===== config.mk =====
export PLATFORM = ihp-sg13g2
export DESIGN_NAME = race_sequencer_flat
export DESIGN_NICKNAME = d
export VERILOG_FILES = /design/src/rtl/race_pkg.sv /design/src/rtl/race_sequencer_if.sv /design/src/rtl/player_pos_counter.sv /design/src/rtl/race_sequencer.sv /design/src/flat_wrapper.sv
export SDC_FILE = /design/constraint.sdc
export NUM_CORES = 1
export LEC_CHECK = 0
export BUFFER_PORTS_ARGS = -buffer_cell sg13g2_buf_2
export CORE_ASPECT_RATIO = 0.7
export CORE_MARGIN = 20
export CORE_UTILIZATION = 57
export DETAILED_ROUTE_END_ITERATION = 8
export PLACE_DENSITY_LB_ADDON = 0.25
export SETUP_SLACK_MARGIN = 0.02
export SYNTH_ARGS = -nofsm -noshare
export SYNTH_HDL_FRONTEND = slang
export SYNTH_SLANG_ARGS = --single-unit

===== constraint.sdc =====
create_clock -name clk -period 1.3 [get_ports clk]
set_input_delay 0.26 -clock clk [delete_from_list [all_inputs] [get_ports clk]]
set_output_delay 0.26 -clock clk [all_outputs]
set_load 0.1 [all_outputs]

===== src/rtl/race_pkg.sv =====
// Shared types and player indices for the LED racer controller.
package race_pkg;

    typedef enum logic [1:0] {
        ST_MENU      = 2'd0,
        ST_COUNTDOWN = 2'd1,
        ST_RACE      = 2'd2,
        ST_FINISH    = 2'd3
    } state_e;

    localparam int P_GREEN     = 0;
    localparam int P_RED       = 1;
    localparam int P_BLUE      = 2;
    localparam int P_YELLOW    = 3;
    localparam int NUM_PLAYERS = 4;

endpackage


===== src/rtl/race_sequencer_if.sv =====
// Button/timebase inputs and display-facing outputs of the race controller.
interface race_sequencer_if #(
    parameter int POS_W = 7
);
    logic             tick;
    logic             start_press;
    logic [3:0]       press;
    logic             is_in_menu;
    logic [2:0]       countdown;
    logic             racing;
    logic [POS_W-1:0] green_cur_pos;
    logic [POS_W-1:0] red_cur_pos;
    logic [POS_W-1:0] blue_cur_pos;
    logic [POS_W-1:0] yellow_cur_pos;
    logic [3:0]       winner;

    modport master (
        output tick, start_press, press,
        input  is_in_menu, countdown, racing,
        input  green_cur_pos, red_cur_pos, blue_cur_pos, yellow_cur_pos, winner
    );

    modport slave (
        input  tick, start_press, press,
        output is_in_menu, countdown, racing,
        output green_cur_pos, red_cur_pos, blue_cur_pos, yellow_cur_pos, winner
    );
endinterface


===== src/rtl/player_pos_counter.sv =====
// One player's track position: saturates at the finish LED, cleared when a race ends.
module player_pos_counter #(
    parameter int MAX_POS = 109,
    localparam int POS_W  = $clog2(MAX_POS)
) (
    input  logic             clk,
    input  logic             rst_n,
    input  logic             clear,
    input  logic             inc_en,
    output logic             at_finish,
    output logic [POS_W-1:0] pos
);
    logic [POS_W-1:0] r_pos;

    assign at_finish = (r_pos == POS_W'(MAX_POS - 1));
    assign pos       = r_pos;

    always_ff @(posedge clk or negedge rst_n) begin
        if (!rst_n) begin
            r_pos <= '0;
        end else if (clear) begin
            r_pos <= '0;
        end else if (inc_en && !at_finish) begin
            r_pos <= r_pos + 1'b1;
        end
    end
endmodule


===== src/rtl/race_sequencer.sv =====
// Game controller: MENU -> COUNTDOWN -> RACE -> FINISH, with winner detection
// and a timed hold of the result before returning to the menu.
module race_sequencer
    import race_pkg::*;
#(
    parameter int MAX_POS        = 109,
    parameter int COUNT_FROM     = 3,
    parameter int WIN_HOLD_TICKS = 5
) (
    input  logic           clk,
    input  logic           rst_n,
    race_sequencer_if.slave bus
);
    localparam int POS_W  = $clog2(MAX_POS);
    localparam int HOLD_W = $clog2(WIN_HOLD_TICKS + 1);

    state_e              r_state, w_state_next;
    logic [2:0]          r_countdown, w_countdown_next;
    logic [HOLD_W-1:0]   r_hold, w_hold_next;
    logic [HOLD_W-1:0]   w_hold_inc;
    logic [3:0]          r_winner, w_winner_next;
    logic                w_clear;
    logic [3:0]          w_inc_en;
    logic [3:0]          w_at_finish;
    logic [POS_W-1:0]    w_pos [NUM_PLAYERS];

    genvar gi;
    generate
        for (gi = 0; gi < NUM_PLAYERS; gi++) begin : g_player
            player_pos_counter #(.MAX_POS(MAX_POS)) u_pos (
                .clk       (clk),
                .rst_n     (rst_n),
                .clear     (w_clear),
                .inc_en    (w_inc_en[gi]),
                .at_finish (w_at_finish[gi]),
                .pos       (w_pos[gi])
            );
        end
    endgenerate

    assign w_hold_inc = r_hold + 1'b1;

    always_ff @(posedge clk or negedge rst_n) begin
        if (!rst_n) begin
            r_state     <= ST_MENU;
            r_countdown <= '0;
            r_hold      <= '0;
            r_winner    <= '0;
        end else begin
            r_state     <= w_state_next;
            r_countdown <= w_countdown_next;
            r_hold      <= w_hold_next;
            r_winner    <= w_winner_next;
        end
    end

    always_comb begin
        w_state_next     = r_state;
        w_countdown_next = r_countdown;
        w_hold_next      = r_hold;
        w_winner_next    = r_winner;
        w_clear          = 1'b0;
        w_inc_en         = '0;
        case (r_state)
            ST_MENU: begin
                // A coincident tick is deliberately not applied to the fresh count.
                if (bus.start_press) begin
                    w_state_next     = ST_COUNTDOWN;
                    w_countdown_next = 3'(COUNT_FROM);
                end
            end
            ST_COUNTDOWN: begin
                if (bus.tick) begin
                    if (r_countdown == 3'd1) begin
                        w_state_next     = ST_RACE;
                        w_countdown_next = '0;
                    end else begin
                        w_countdown_next = r_countdown - 3'd1;
                    end
                end
            end
            ST_RACE: begin
                if (|w_at_finish) begin
                    w_state_next  = ST_FINISH;
                    w_winner_next = w_at_finish;
                end else begin
                    w_inc_en = bus.press;
                end
            end
            ST_FINISH: begin
                if (bus.start_press || (bus.tick && w_hold_inc == HOLD_W'(WIN_HOLD_TICKS))) begin
                    w_state_next  = ST_MENU;
                    w_hold_next   = '0;
                    w_winner_next = '0;
                    w_clear       = 1'b1;
                end else if (bus.tick) begin
                    w_hold_next = w_hold_inc;
                end
            end
            default: begin
                w_state_next     = ST_MENU;
                w_countdown_next = '0;
                w_hold_next      = '0;
                w_winner_next    = '0;
                w_clear          = 1'b1;
            end
        endcase
    end

    assign bus.is_in_menu     = (r_state == ST_MENU);
    assign bus.racing         = (r_state == ST_RACE);
    assign bus.countdown      = r_countdown;
    assign bus.winner         = r_winner;
    assign bus.green_cur_pos  = w_pos[P_GREEN];
    assign bus.red_cur_pos    = w_pos[P_RED];
    assign bus.blue_cur_pos   = w_pos[P_BLUE];
    assign bus.yellow_cur_pos = w_pos[P_YELLOW];
endmodule


===== src/flat_wrapper.sv =====
// flat-port wrapper written by rule: the top's interface ports become plain ports
module race_sequencer_flat import race_pkg::*;
#(
    parameter int MAX_POS        = 109,
    parameter int COUNT_FROM     = 3,
    parameter int WIN_HOLD_TICKS = 5
)
  (clk, rst_n, bus_tick, bus_start_press, bus_press, bus_is_in_menu, bus_countdown, bus_racing, bus_green_cur_pos, bus_red_cur_pos, bus_blue_cur_pos, bus_yellow_cur_pos, bus_winner);
  race_sequencer_if #(.POS_W(7)) bus_i ();
  input  logic clk;
  input  logic rst_n;
  input wire logic [$bits(bus_i.tick)-1:0] bus_tick;
  input wire logic [$bits(bus_i.start_press)-1:0] bus_start_press;
  input wire logic [$bits(bus_i.press)-1:0] bus_press;
  output wire logic [$bits(bus_i.is_in_menu)-1:0] bus_is_in_menu;
  output wire logic [$bits(bus_i.countdown)-1:0] bus_countdown;
  output wire logic [$bits(bus_i.racing)-1:0] bus_racing;
  output wire logic [$bits(bus_i.green_cur_pos)-1:0] bus_green_cur_pos;
  output wire logic [$bits(bus_i.red_cur_pos)-1:0] bus_red_cur_pos;
  output wire logic [$bits(bus_i.blue_cur_pos)-1:0] bus_blue_cur_pos;
  output wire logic [$bits(bus_i.yellow_cur_pos)-1:0] bus_yellow_cur_pos;
  output wire logic [$bits(bus_i.winner)-1:0] bus_winner;
  assign bus_i.tick = bus_tick;
  assign bus_i.start_press = bus_start_press;
  assign bus_i.press = bus_press;
  assign bus_is_in_menu = bus_i.is_in_menu;
  assign bus_countdown = bus_i.countdown;
  assign bus_racing = bus_i.racing;
  assign bus_green_cur_pos = bus_i.green_cur_pos;
  assign bus_red_cur_pos = bus_i.red_cur_pos;
  assign bus_blue_cur_pos = bus_i.blue_cur_pos;
  assign bus_yellow_cur_pos = bus_i.yellow_cur_pos;
  assign bus_winner = bus_i.winner;
  race_sequencer #(.MAX_POS(MAX_POS), .COUNT_FROM(COUNT_FROM), .WIN_HOLD_TICKS(WIN_HOLD_TICKS)) u_core (.clk(clk), .rst_n(rst_n), .bus(bus_i));
endmodule

==> results of run 1 <==
kinds of logic (layout without fill, tap and decap cells):
| group | after synthesis | after routing | share of synthesized area |
|---|---|---|---|
| simple gates | 137 | 137 | 0.295 |
| flops | 40 | 40 | 0.426 |
| compound gates | 44 | 44 | 0.108 |
| buf+inv | 48 | 134 | 0.110 |
| mux | 14 | 14 | 0.0552 |
| xor+xnor | 2 | 2 | 0.00630 |
worst max-delay path by stage:
stage | startpoint | end | slack [ns] | depth (start not counted)
after floorplan | u_core.g_player[1].u_pos.pos[2]$_DFFE_PN0P_ | u_core.g_player[0].u_pos.pos[4]$_DFFE_PN0P_ | 0.03 | 7
after global placement | u_core.g_player[1].u_pos.pos[6]$_DFFE_PN0P_ | u_core.g_player[1].u_pos.pos[5]$_DFFE_PN0P_ | 0.06 | 6
after detailed placement | u_core.g_player[1].u_pos.pos[6]$_DFFE_PN0P_ | u_core.g_player[2].u_pos.pos[3]$_DFFE_PN0P_ | 0.01 | 6
after CTS | u_core.g_player[1].u_pos.pos[6]$_DFFE_PN0P_ | u_core.g_player[2].u_pos.pos[3]$_DFFE_PN0P_ | 0.03 | 6
after global routing | u_core.g_player[0].u_pos.pos[4]$_DFFE_PN0P_ | u_core.g_player[1].u_pos.pos[4]$_DFFE_PN0P_ | 0.009 | 6
final | u_core.g_player[0].u_pos.pos[4]$_DFFE_PN0P_ | u_core.g_player[1].u_pos.pos[2]$_DFFE_PN0P_ | 0.06 | 6
Yosys cell counts, drive strengths merged:
library cell	number	area share
nor3	8	0.016
xnor2	1	0.0032
xor2	1	0.0032
and3	5	0.014
nor2	24	0.038
nand2	13	0.022
inv	32	0.042
nand3	11	0.022
or4	1	0.0032
a21o	6	0.017
nand3b	1	0.0028
a221oi	12	0.038
or3	12	0.033
nor2b	10	0.020
and4	11	0.035
nand4	8	0.019
or2	6	0.012
and2	12	0.024
a21oi	7	0.015
a22oi	4	0.0094
mux2	14	0.055
buf	16	0.068
nor4	15	0.035
o21ai	15	0.030
dfrbpq	40	0.43
stage by stage:
step | area (µm²) | hold slack, ns
3_5_place_dp | 5050 | 0.291
3_3_place_gp | 5050 | 0.289
5_1_grt | 5310 | 0.201
6_report | 5310 | 0.224
2_1_floorplan | 4660 | 0.281
4_1_cts | 5200 | 0.211
cell type report:
class	instances	area (µm²)	area share
multi-input combinational	197	2140	0.404
sequential	40	2010	0.378
timing repair buffer	90	813	0.153
inverter	32	192	0.0362
clock buffer	12	152	0.0287
registers in the layout, indices dropped and copies added, names as in the netlist:
register / cells
u_core.bus.winner: 4
u_core.g_player.u_pos.pos: 28
u_core.r_hold: 3
u_core.r_state: 2
u_core.bus.countdown: 3
repair_timing:
item	CTS	global route
setup buffers	0	12
endpoints found under the setup margin	14	29
endpoints found under the hold margin	0	0
resized for setup	1	6
pin swaps	1	12
power by group:
group	switching, W	internal [W]	total (W)
combinational	0.00177	0.000600	0.00237
sequential	0.000257	0.00223	0.00249
clock	0.000284	0.000279	0.000563
total	0.00231	0.00311	0.00542
routing by layer:
layer / up-vias / part of all wire / global-route usage
Metal5: - / 0 / 0
Metal4: 0 / 0.018 / 0
Metal3: 38 / 0.45 / 0.120
Metal2: 1075 / 0.53 / 0.186
Metal1: 1218 / - / -
==> results_dict.tcl, run 1 <==
set metrics [dict create \
    die_h_um 115 \
    whs_endpoint "u_core.r_hold[2]$_DFFE_PN0P_" \
    pre_cts_ws_ns 0.0113 \
    yosys_warnings 1 \
    tns_ns 0 \
    setup_ws_ns 0.0634 \
    crit_type "reg2reg" \
    slew_viol_final 0 \
    cts_tree "done" \
    outcome "complete, no violations" \
    setup_violations 0 \
    worst_pin_slew_ns 0.246 \
    wl_metal2_um 4930 \
    clkTransAtPathRegs_ns 0.04 \
    gp_congestion 0.512 \
    grt_pass1_vias 2343 \
    crit_family "simple AND/OR/NAND/NOR gates" \
    yosysUniqueCellTypes 34 \
    maxCapViolations 0 \
    core_area_um2 7690 \
    wl_per_cell_um 25.0 \
    nWellTaps 0 \
    r2r-start "u_core.g_player[0].u_pos.pos[4]$_DFFE_PN0P_" \
    nets 378 \
    grt.overflow.total 0 \
    grt_pass1_wl_um 14600 \
    synth_seq_area_share 0.426 \
    holdPathStages 2 \
    dr.first_iter.drc_count 100 \
    antenna_found_initial 0 \
    syn_to_final_growth_pct 15.4 \
    reg2regPathDepth 6 \
    ctsHoldBuffers 0 \
    cts_root_buf "buf_4" \
    r2r_slack_ns 0.06 \
    p_total_w 0.00542 \
    required_ns 1.42 \
    post-route-min-period_ns 1.24 \
    ios 45 \
    die_area_um2 17000 \
    rows 19 \
    cp_max_fo 7 \
    clock_path_buffers 2 \
    drcViolationCount 0 \
    clock_latency_ns 0.23 \
    slew_headroom 0.902 \
    ant_nets 0 \
    grt_start_max_net_pins 9 \
    netlist_area_um2 4600 \
    grt_usage 0.0748 \
    n_fill_cell 411 \
    route.metal4.wl_um 168 \
    critPathCaptureType "register" \
    p_per_area_nw_per_um2 1020 \
    critical_path.max_stage_delay_ns 0.29 \
    syn-instance-count 285 \
    cts_buffers 9 \
    diodes 0 \
    hold_path_class "in2reg" \
    crit_chain "nand3b_1, or4_1, and2_2, buf_2, a221oi_1, or3_1" \
    placedCellCount 347 \
    syn_avg_cell_area_um2 16.2 \
    rr_endpoint "u_core.g_player[1].u_pos.pos[2]$_DFFE_PN0P_" \
    leakage_nw 175 \
    finalHoldViolCount 0 \
    syn_nets 293 \
    drt_wl_total_um 9290 \
    final_common_cell "buf_2" \
    fp.dieW_um 147 \
    cts_max_level 3 \
    skew_ns 0.00596 \
    route.metal3.wl_um 4190 \
    mostFrequentLayoutCells "58 x buf_2, 30 x inv_1, 30 x buf_1" \
    cp.arrival_ns 1.35 \
    critPathSlowestCell "or4_1" \
    min-delay-start "bus_start_press" \
    drv_fanout 0 \
    port_buffers 44 \
    synth_seq_cells 40 \
    clkSinkCount 40 \
    first_pass_iters 4 \
    drive_above_1_share 0.294 \
    dpl.hpwl_um 7090 \
    stdcell_count 371 \
    utilization 0.691 \
    crit_path_start_kind "register" \
    fin_crit_sh 0.951 \
    peakVddDrop_uv 7730 \
    via_per_inst 6.28 \
    max_freq_mhz 809 \
    critPathBufInv 1 \
    start_util 0.599 \
    rsz0062_at_grt "no" \
    vias 2331 \
]
(Power assumes the default switching activity.)
==> inputs of run 2 (changes only) <==
--- a/config.mk
+++ b/config.mk
@@ -5,10 +5,11 @@
 export SDC_FILE = /design/constraint.sdc
 export NUM_CORES = 1
 export LEC_CHECK = 0
+export ABC_AREA = 1
 export BUFFER_PORTS_ARGS = -buffer_cell sg13g2_buf_2
 export CORE_ASPECT_RATIO = 0.7
 export CORE_MARGIN = 20
-export CORE_UTILIZATION = 57
+export CORE_UTILIZATION = 56
 export DETAILED_ROUTE_END_ITERATION = 8
 export PLACE_DENSITY_LB_ADDON = 0.25
 export SETUP_SLACK_MARGIN = 0.02
==> results_dict.tcl, run 2 <==
set metrics [dict create \
    outcome "complete, no violations" \
    syn_to_final_growth_pct 20.5 \
    intPower_w 0.00292 \
    clkPwrFrac 0.116 \
    wl_metal2_um 4170 \
    synth.area.top_cells "dfrbpq_1 48%, nand2_1 13%, nand3_1 11%, xnor2_1 4.9%, nor2_1 4.4%" \
    dpl_cell_area_um2 4710 \
    diodes 0 \
    rows 18 \
    fin_crit_sh 0.904 \
    slew_headroom 0.900 \
    tns_ns 0 \
    pwr-share-seq 0.473 \
    clock_latency_ns 0.22 \
    ctsHoldBuffers 0 \
    start_util 0.593 \
    cts_tree "done" \
    cts_root_buf "buf_4" \
    setup_violations 0 \
    netlist_area_um2 4120 \
    first_pass_iters 4 \
    hold_path_class "in2reg" \
    route.metal4.wl_um 160 \
    fp.dieW_um 143 \
    placedCellCount 357 \
    synth_seq_cells 40 \
    crit_path_start_kind "register" \
    nWellTaps 0 \
    port_buffers 44 \
    yosys.area.top_type_share 0.475 \
    route.metal3.wl_um 3570 \
    yosysMostFrequentCell "nand2_1" \
    synth_seq_area_share 0.475 \
    via_per_inst 5.53 \
    clkSinkCount 40 \
    drv_fanout 0 \
    syn_nets 302 \
    combPwrFrac 0.411 \
    antenna_found_initial 0 \
    nets 382 \
    cp.arrival_ns 1.28 \
    grt_start_max_net_pins 9 \
    core_area_um2 6960 \
    ant_nets 0 \
    finalHoldViolCount 0 \
    ios 45 \
    rsz0062_at_grt "no" \
    peakVddDrop_uv 10800 \
    die_h_um 112 \
    leakage_nw 144 \
    critPathCaptureType "register" \
    final_common_cell "nand2_1" \
    drt_wl_total_um 7900 \
    largest_register_ffs 28 \
    yosysUniqueCellTypes 24 \
    synth_area_leader_cell "dfrbpq_1" \
    vias 2078 \
    grt_usage 0.0710 \
    drcViolationCount 0 \
    utilization 0.715 \
    cts_buffers 9 \
    dpl.hpwl_um 6270 \
    mostFrequentLayoutCells "76 x nand2_1, 48 x nand3_1, 47 x buf_2" \
    p_per_area_nw_per_um2 977 \
    required_ns 1.40 \
    stdcell_count 376 \
    postLayoutCellArea_um2 4970 \
    synth_common_cells "76 x nand2_1, 48 x nand3_1, 40 x dfrbpq_1" \
    max_freq_mhz 851 \
    grt.overflow.total 0 \
    post-route-min-period_ns 1.18 \
    dr.first_iter.drc_count 86 \
    ys.flop_type "dfrbpq_1" \
    maxCapViolations 0 \
    clock_path_buffers 2 \
    worst_pin_slew_ns 0.251 \
    syn_avg_cell_area_um2 14.0 \
    clkTransAtPathRegs_ns 0.04 \
    crit_type "reg2reg" \
    power.switching_w 0.00194 \
    grt_pass1_vias 2109 \
    grt_pass1_wl_um 12700 \
    skew_ns 0.00611 \
    die_area_um2 15900 \
    cts_max_level 3 \
    drive_above_1_share 0.226 \
    cp_max_fo 7 \
    syn-instance-count 294 \
    wl_per_cell_um 21.0 \
    gp_congestion 0.497 \
    yosys_warnings 1 \
    slew_viol_final 0 \
    switching_share 0.399 \
]
[run 2: cell families (layout without fill, tap and decap cells)]
group / Yosys count / count (layout) / share of synthesized area
AO/OA/AOI/OAI: 22 / 22 / 0.0497
XOR/XNOR: 17 / 17 / 0.0598
buffers and inverters: 36 / 118 / 0.0528
flip-flops: 40 / 40 / 0.475
AND/OR/NAND/NOR: 179 / 179 / 0.363
[run 2: layout make-up]
| cell class | count | area, µm² |
|---|---|---|
| clock buffer | 13 | 160 |
| inverter | 33 | 196 |
| sequential | 40 | 1970 |
| fill | 366 | 1980 |
| timing repair buffer | 72 | 673 |
| multi-input combinational | 218 | 1980 |
[run 2: routing by layer]
metal,GRT usage,vias up,share of wire
Metal1,-,1137,-
Metal2,0.172,902,0.53
Metal3,0.118,37,0.45
Metal4,0,2,0.020
Metal5,0,-,0.0014
[run 2: worst paths after layout]
kind | startpoint | end | slack [ns] | cells past startpoint
min in group asynchronous | rst_n | u_core.g_player[3].u_pos.pos[5]$_DFFE_PN0P_ | 0.28 | 1
hold / removal | bus_start_press | u_core.r_hold[0]$_DFFE_PN0P_ | 0.26 | 4
hold reg to reg | u_core.bus.winner[3]$_DFFE_PN0P_ | u_core.bus.winner[3]$_DFFE_PN0P_ | 0.30 | 2
max in group asynchronous | rst_n | u_core.g_player[1].u_pos.pos[1]$_DFFE_PN0P_ | 0.74 | 2
setup / recovery | u_core.g_player[1].u_pos.pos[4]$_DFFE_PN0P_ | u_core.g_player[3].u_pos.pos[3]$_DFFE_PN0P_ | 0.12 | 9
setup reg to reg | u_core.g_player[1].u_pos.pos[4]$_DFFE_PN0P_ | u_core.g_player[3].u_pos.pos[3]$_DFFE_PN0P_ | 0.12 | 9
[run 2: timing repair]
action | 4_1_cts | 5_1_grt
setup buffers | 0 | 6
setup endpoints to repair | 0 | 20
resized for setup | 0 | 4
[run 2: power groups by stage]
stage               logic [W]  clock network [W]  registers [W]
CTS                   0.00194           0.000579        0.00229
floorplan            0.000809                  0        0.00297
global route          0.00214           0.000628        0.00232
global placement      0.00191                  0        0.00230
detailed placement    0.00194                  0        0.00231
finish                0.00200           0.000564        0.00229
[run 2: critical path: stages (launching register included)]
cell	delay, ns
dfrbpq_1	0.25
inv_4	0.05
nand2_2	0.03
nor2_1	0.05
nand2_2	0.04
nand3_1	0.23
nor3_2	0.17
buf_8	0.12
nand3_1	0.07
nand2_1	0.04
[run 2: through the flow]
stage	hold slack (ns)	setup slack (ns)	total power, W
global placement	0.291	0.106	0.00420
floorplan	0.278	-0.0617	0.00378
finish	0.263	0.125	0.00485
global route	0.273	0.0367	0.00509
detailed placement	0.289	0.0941	0.00425
CTS	0.254	0.0714	0.00481
==> inputs of run 3 (changes only) <==
--- a/config.mk
+++ b/config.mk
@@ -8,8 +8,8 @@
 export ABC_AREA = 1
 export BUFFER_PORTS_ARGS = -buffer_cell sg13g2_buf_2
 export CORE_ASPECT_RATIO = 0.7
-export CORE_MARGIN = 20
-export CORE_UTILIZATION = 56
+export CORE_MARGIN = 18
+export CORE_UTILIZATION = 50
 export DETAILED_ROUTE_END_ITERATION = 8
 export PLACE_DENSITY_LB_ADDON = 0.25
 export SETUP_SLACK_MARGIN = 0.02
==> results_dict.tcl, run 3 (synthesized netlist as in run 2, its figures left out) <==
set metrics [dict create \
    gp_congestion 0.478 \
    cts_tree "done" \
    clkTransAtPathRegs_ns 0.04 \
    peakVddDrop_uv 14400 \
    utilization 0.646 \
    grt.overflow.total 0 \
    critPathCaptureType "register" \
    max_freq_mhz 866 \
    grt_usage 0.0721 \
    drt_wl_total_um 8020 \
    first_pass_iters 4 \
    drcViolationCount 0 \
    dpl.hpwl_um 6200 \
    port_buffers 44 \
    n_fill_cell 429 \
    syn_to_final_growth_pct 21.6 \
    hold_path_class "in2async" \
    vias 2099 \
    die_h_um 112 \
    worst_pin_slew_ns 0.237 \
    fp.dieW_um 145 \
    largest_register_ffs 28 \
    rr_endpoint "u_core.g_player[1].u_pos.pos[6]$_DFFE_PN0P_" \
    finalHoldViolCount 0 \
    wl_per_cell_um 21.0 \
    grt_pass1_wl_um 13200 \
    start_util 0.532 \
    ios 45 \
    die_area_um2 16200 \
    drive_above_1_share 0.233 \
    crit_chain "inv_1, nor3_1, nand2_2, nor2b_2, nand3_1, buf_1, nand3_1, nand2_1" \
    dr.first_iter.drc_count 118 \
    crit_type "reg2reg" \
    cts_max_level 3 \
    p_total_w 0.00490 \
    critPathSlowestCell "dfrbpq_1" \
    nets 385 \
    clkSinkCount 40 \
    critPathLaunch "u_core.g_player[1].u_pos.pos[5]$_DFFE_PN0P_" \
    multi_input_area_um2 1960 \
    antenna_found_initial 0 \
    post-route-min-period_ns 1.15 \
    p_per_area_nw_per_um2 978 \
    skew_ns 0.00748 \
    clock_path_buffers 2 \
    cp_max_fo 7 \
    cts_buffers 9 \
    cts_root_buf "buf_4" \
    maxCapViolations 0 \
    required_ns 1.41 \
    final_common_cell "nand2_1" \
    nWellTaps 0 \
    r2r-start "u_core.g_player[1].u_pos.pos[5]$_DFFE_PN0P_" \
    diodes 0 \
    r2r_slack_ns 0.15 \
    clock_latency_ns 0.23 \
    outcome "complete, no violations" \
    via_per_inst 5.49 \
    drv_fanout 0 \
    ant_nets 0 \
    core_area_um2 7760 \
    reg2regPathDepth 8 \
    critical_path.max_stage_delay_ns 0.24 \
    fin_crit_sh 0.888 \
    leakage_nw 193 \
    slew_viol_final 0 \
    crit_end "u_core.g_player[1].u_pos.pos[6]$_DFFE_PN0P_" \
    setup_violations 0 \
    ff_latch_area_um2 1970 \
    rows 19 \
    rsz0062_at_grt "no" \
    cpMostUsedCell "nand3_1" \
    cp.arrival_ns 1.26 \
    crit_path_start_kind "register" \
    grt_pass1_vias 2179 \
    mostFrequentLayoutCells "76 x nand2_1, 51 x buf_2, 48 x nand3_1" \
    tns_ns 0 \
    slew_headroom 0.906 \
    grt_start_max_net_pins 9 \
]
==> run 3: changes by cell type in the layout (fill, tap and decap cells not counted), sizes merged <==
cell  previous run  this run
buf             85        91
==> run 3: stage by stage <==
stage / cells / setup slack (ns) / hold slack [ns] / instance area, µm²
after floorplan: 294 / -0.0617 / 0.278 / 4140
after global placement: 358 / 0.109 / 0.290 / 4730
after detailed placement: 358 / 0.0777 / 0.292 / 4730
after CTS: 374 / 0.0550 / 0.259 / 4910
after global routing: 382 / 0.0245 / 0.255 / 5010
final: 382 / 0.145 / 0.270 / 5010
==> run 3: area by class of cell <==
type,instances,area share
Inverter,33,0.0391
Sequential cell,40,0.392
Multi-Input combinational cell,218,0.391
Clock buffer,16,0.0362
Timing Repair Buffer,75,0.141
==> run 3: worst min-delay path by stage <==
| stage | to | slack [ns] | depth (start not counted) |
|---|---|---|---|
| after floorplan | u_core.r_hold[2]$_DFFE_PN0P_ | 0.28 | 2 |
| after global placement | u_core.bus.winner[0]$_DFFE_PN0P_ | 0.29 | 2 |
| after detailed placement | u_core.bus.winner[0]$_DFFE_PN0P_ | 0.29 | 2 |
| after CTS | u_core.bus.countdown[1]$_DFFE_PN0P_ | 0.26 | 1 |
| after global routing | u_core.bus.countdown[1]$_DFFE_PN0P_ | 0.26 | 1 |
| final | u_core.bus.countdown[1]$_DFFE_PN0P_ | 0.27 | 1 |
==> run 3: power by group <==
group          switching (W)  internal (W)  total [W]
logic                0.00145      0.000562    0.00201
registers           0.000203       0.00209    0.00229
clock network       0.000285      0.000314   0.000599
==> run 3: what timing repair did <==
item                       CTS  global route
hold endpoints to repair     0             0
hold buffers                 0             0
gates resized for setup      0             2
setup buffers                0             9
setup endpoints to repair    0            28
==> run 3: critical path: cells and delay by family (launching register included) <==
family	cells	cell delay (ns)
and+or+nand+nor	6	0.59
DFF	1	0.24
buffers and inverters	2	0.19
==> run 3: layer usage <==
layer	track usage	part of all wire	routed length, µm	vias to the layer above
Metal5	0	0	0	-
Metal4	0	0.016	130	0
Metal3	0.116	0.46	3680	27
Metal2	0.182	0.52	4210	921
Metal1	-	-	-	1151
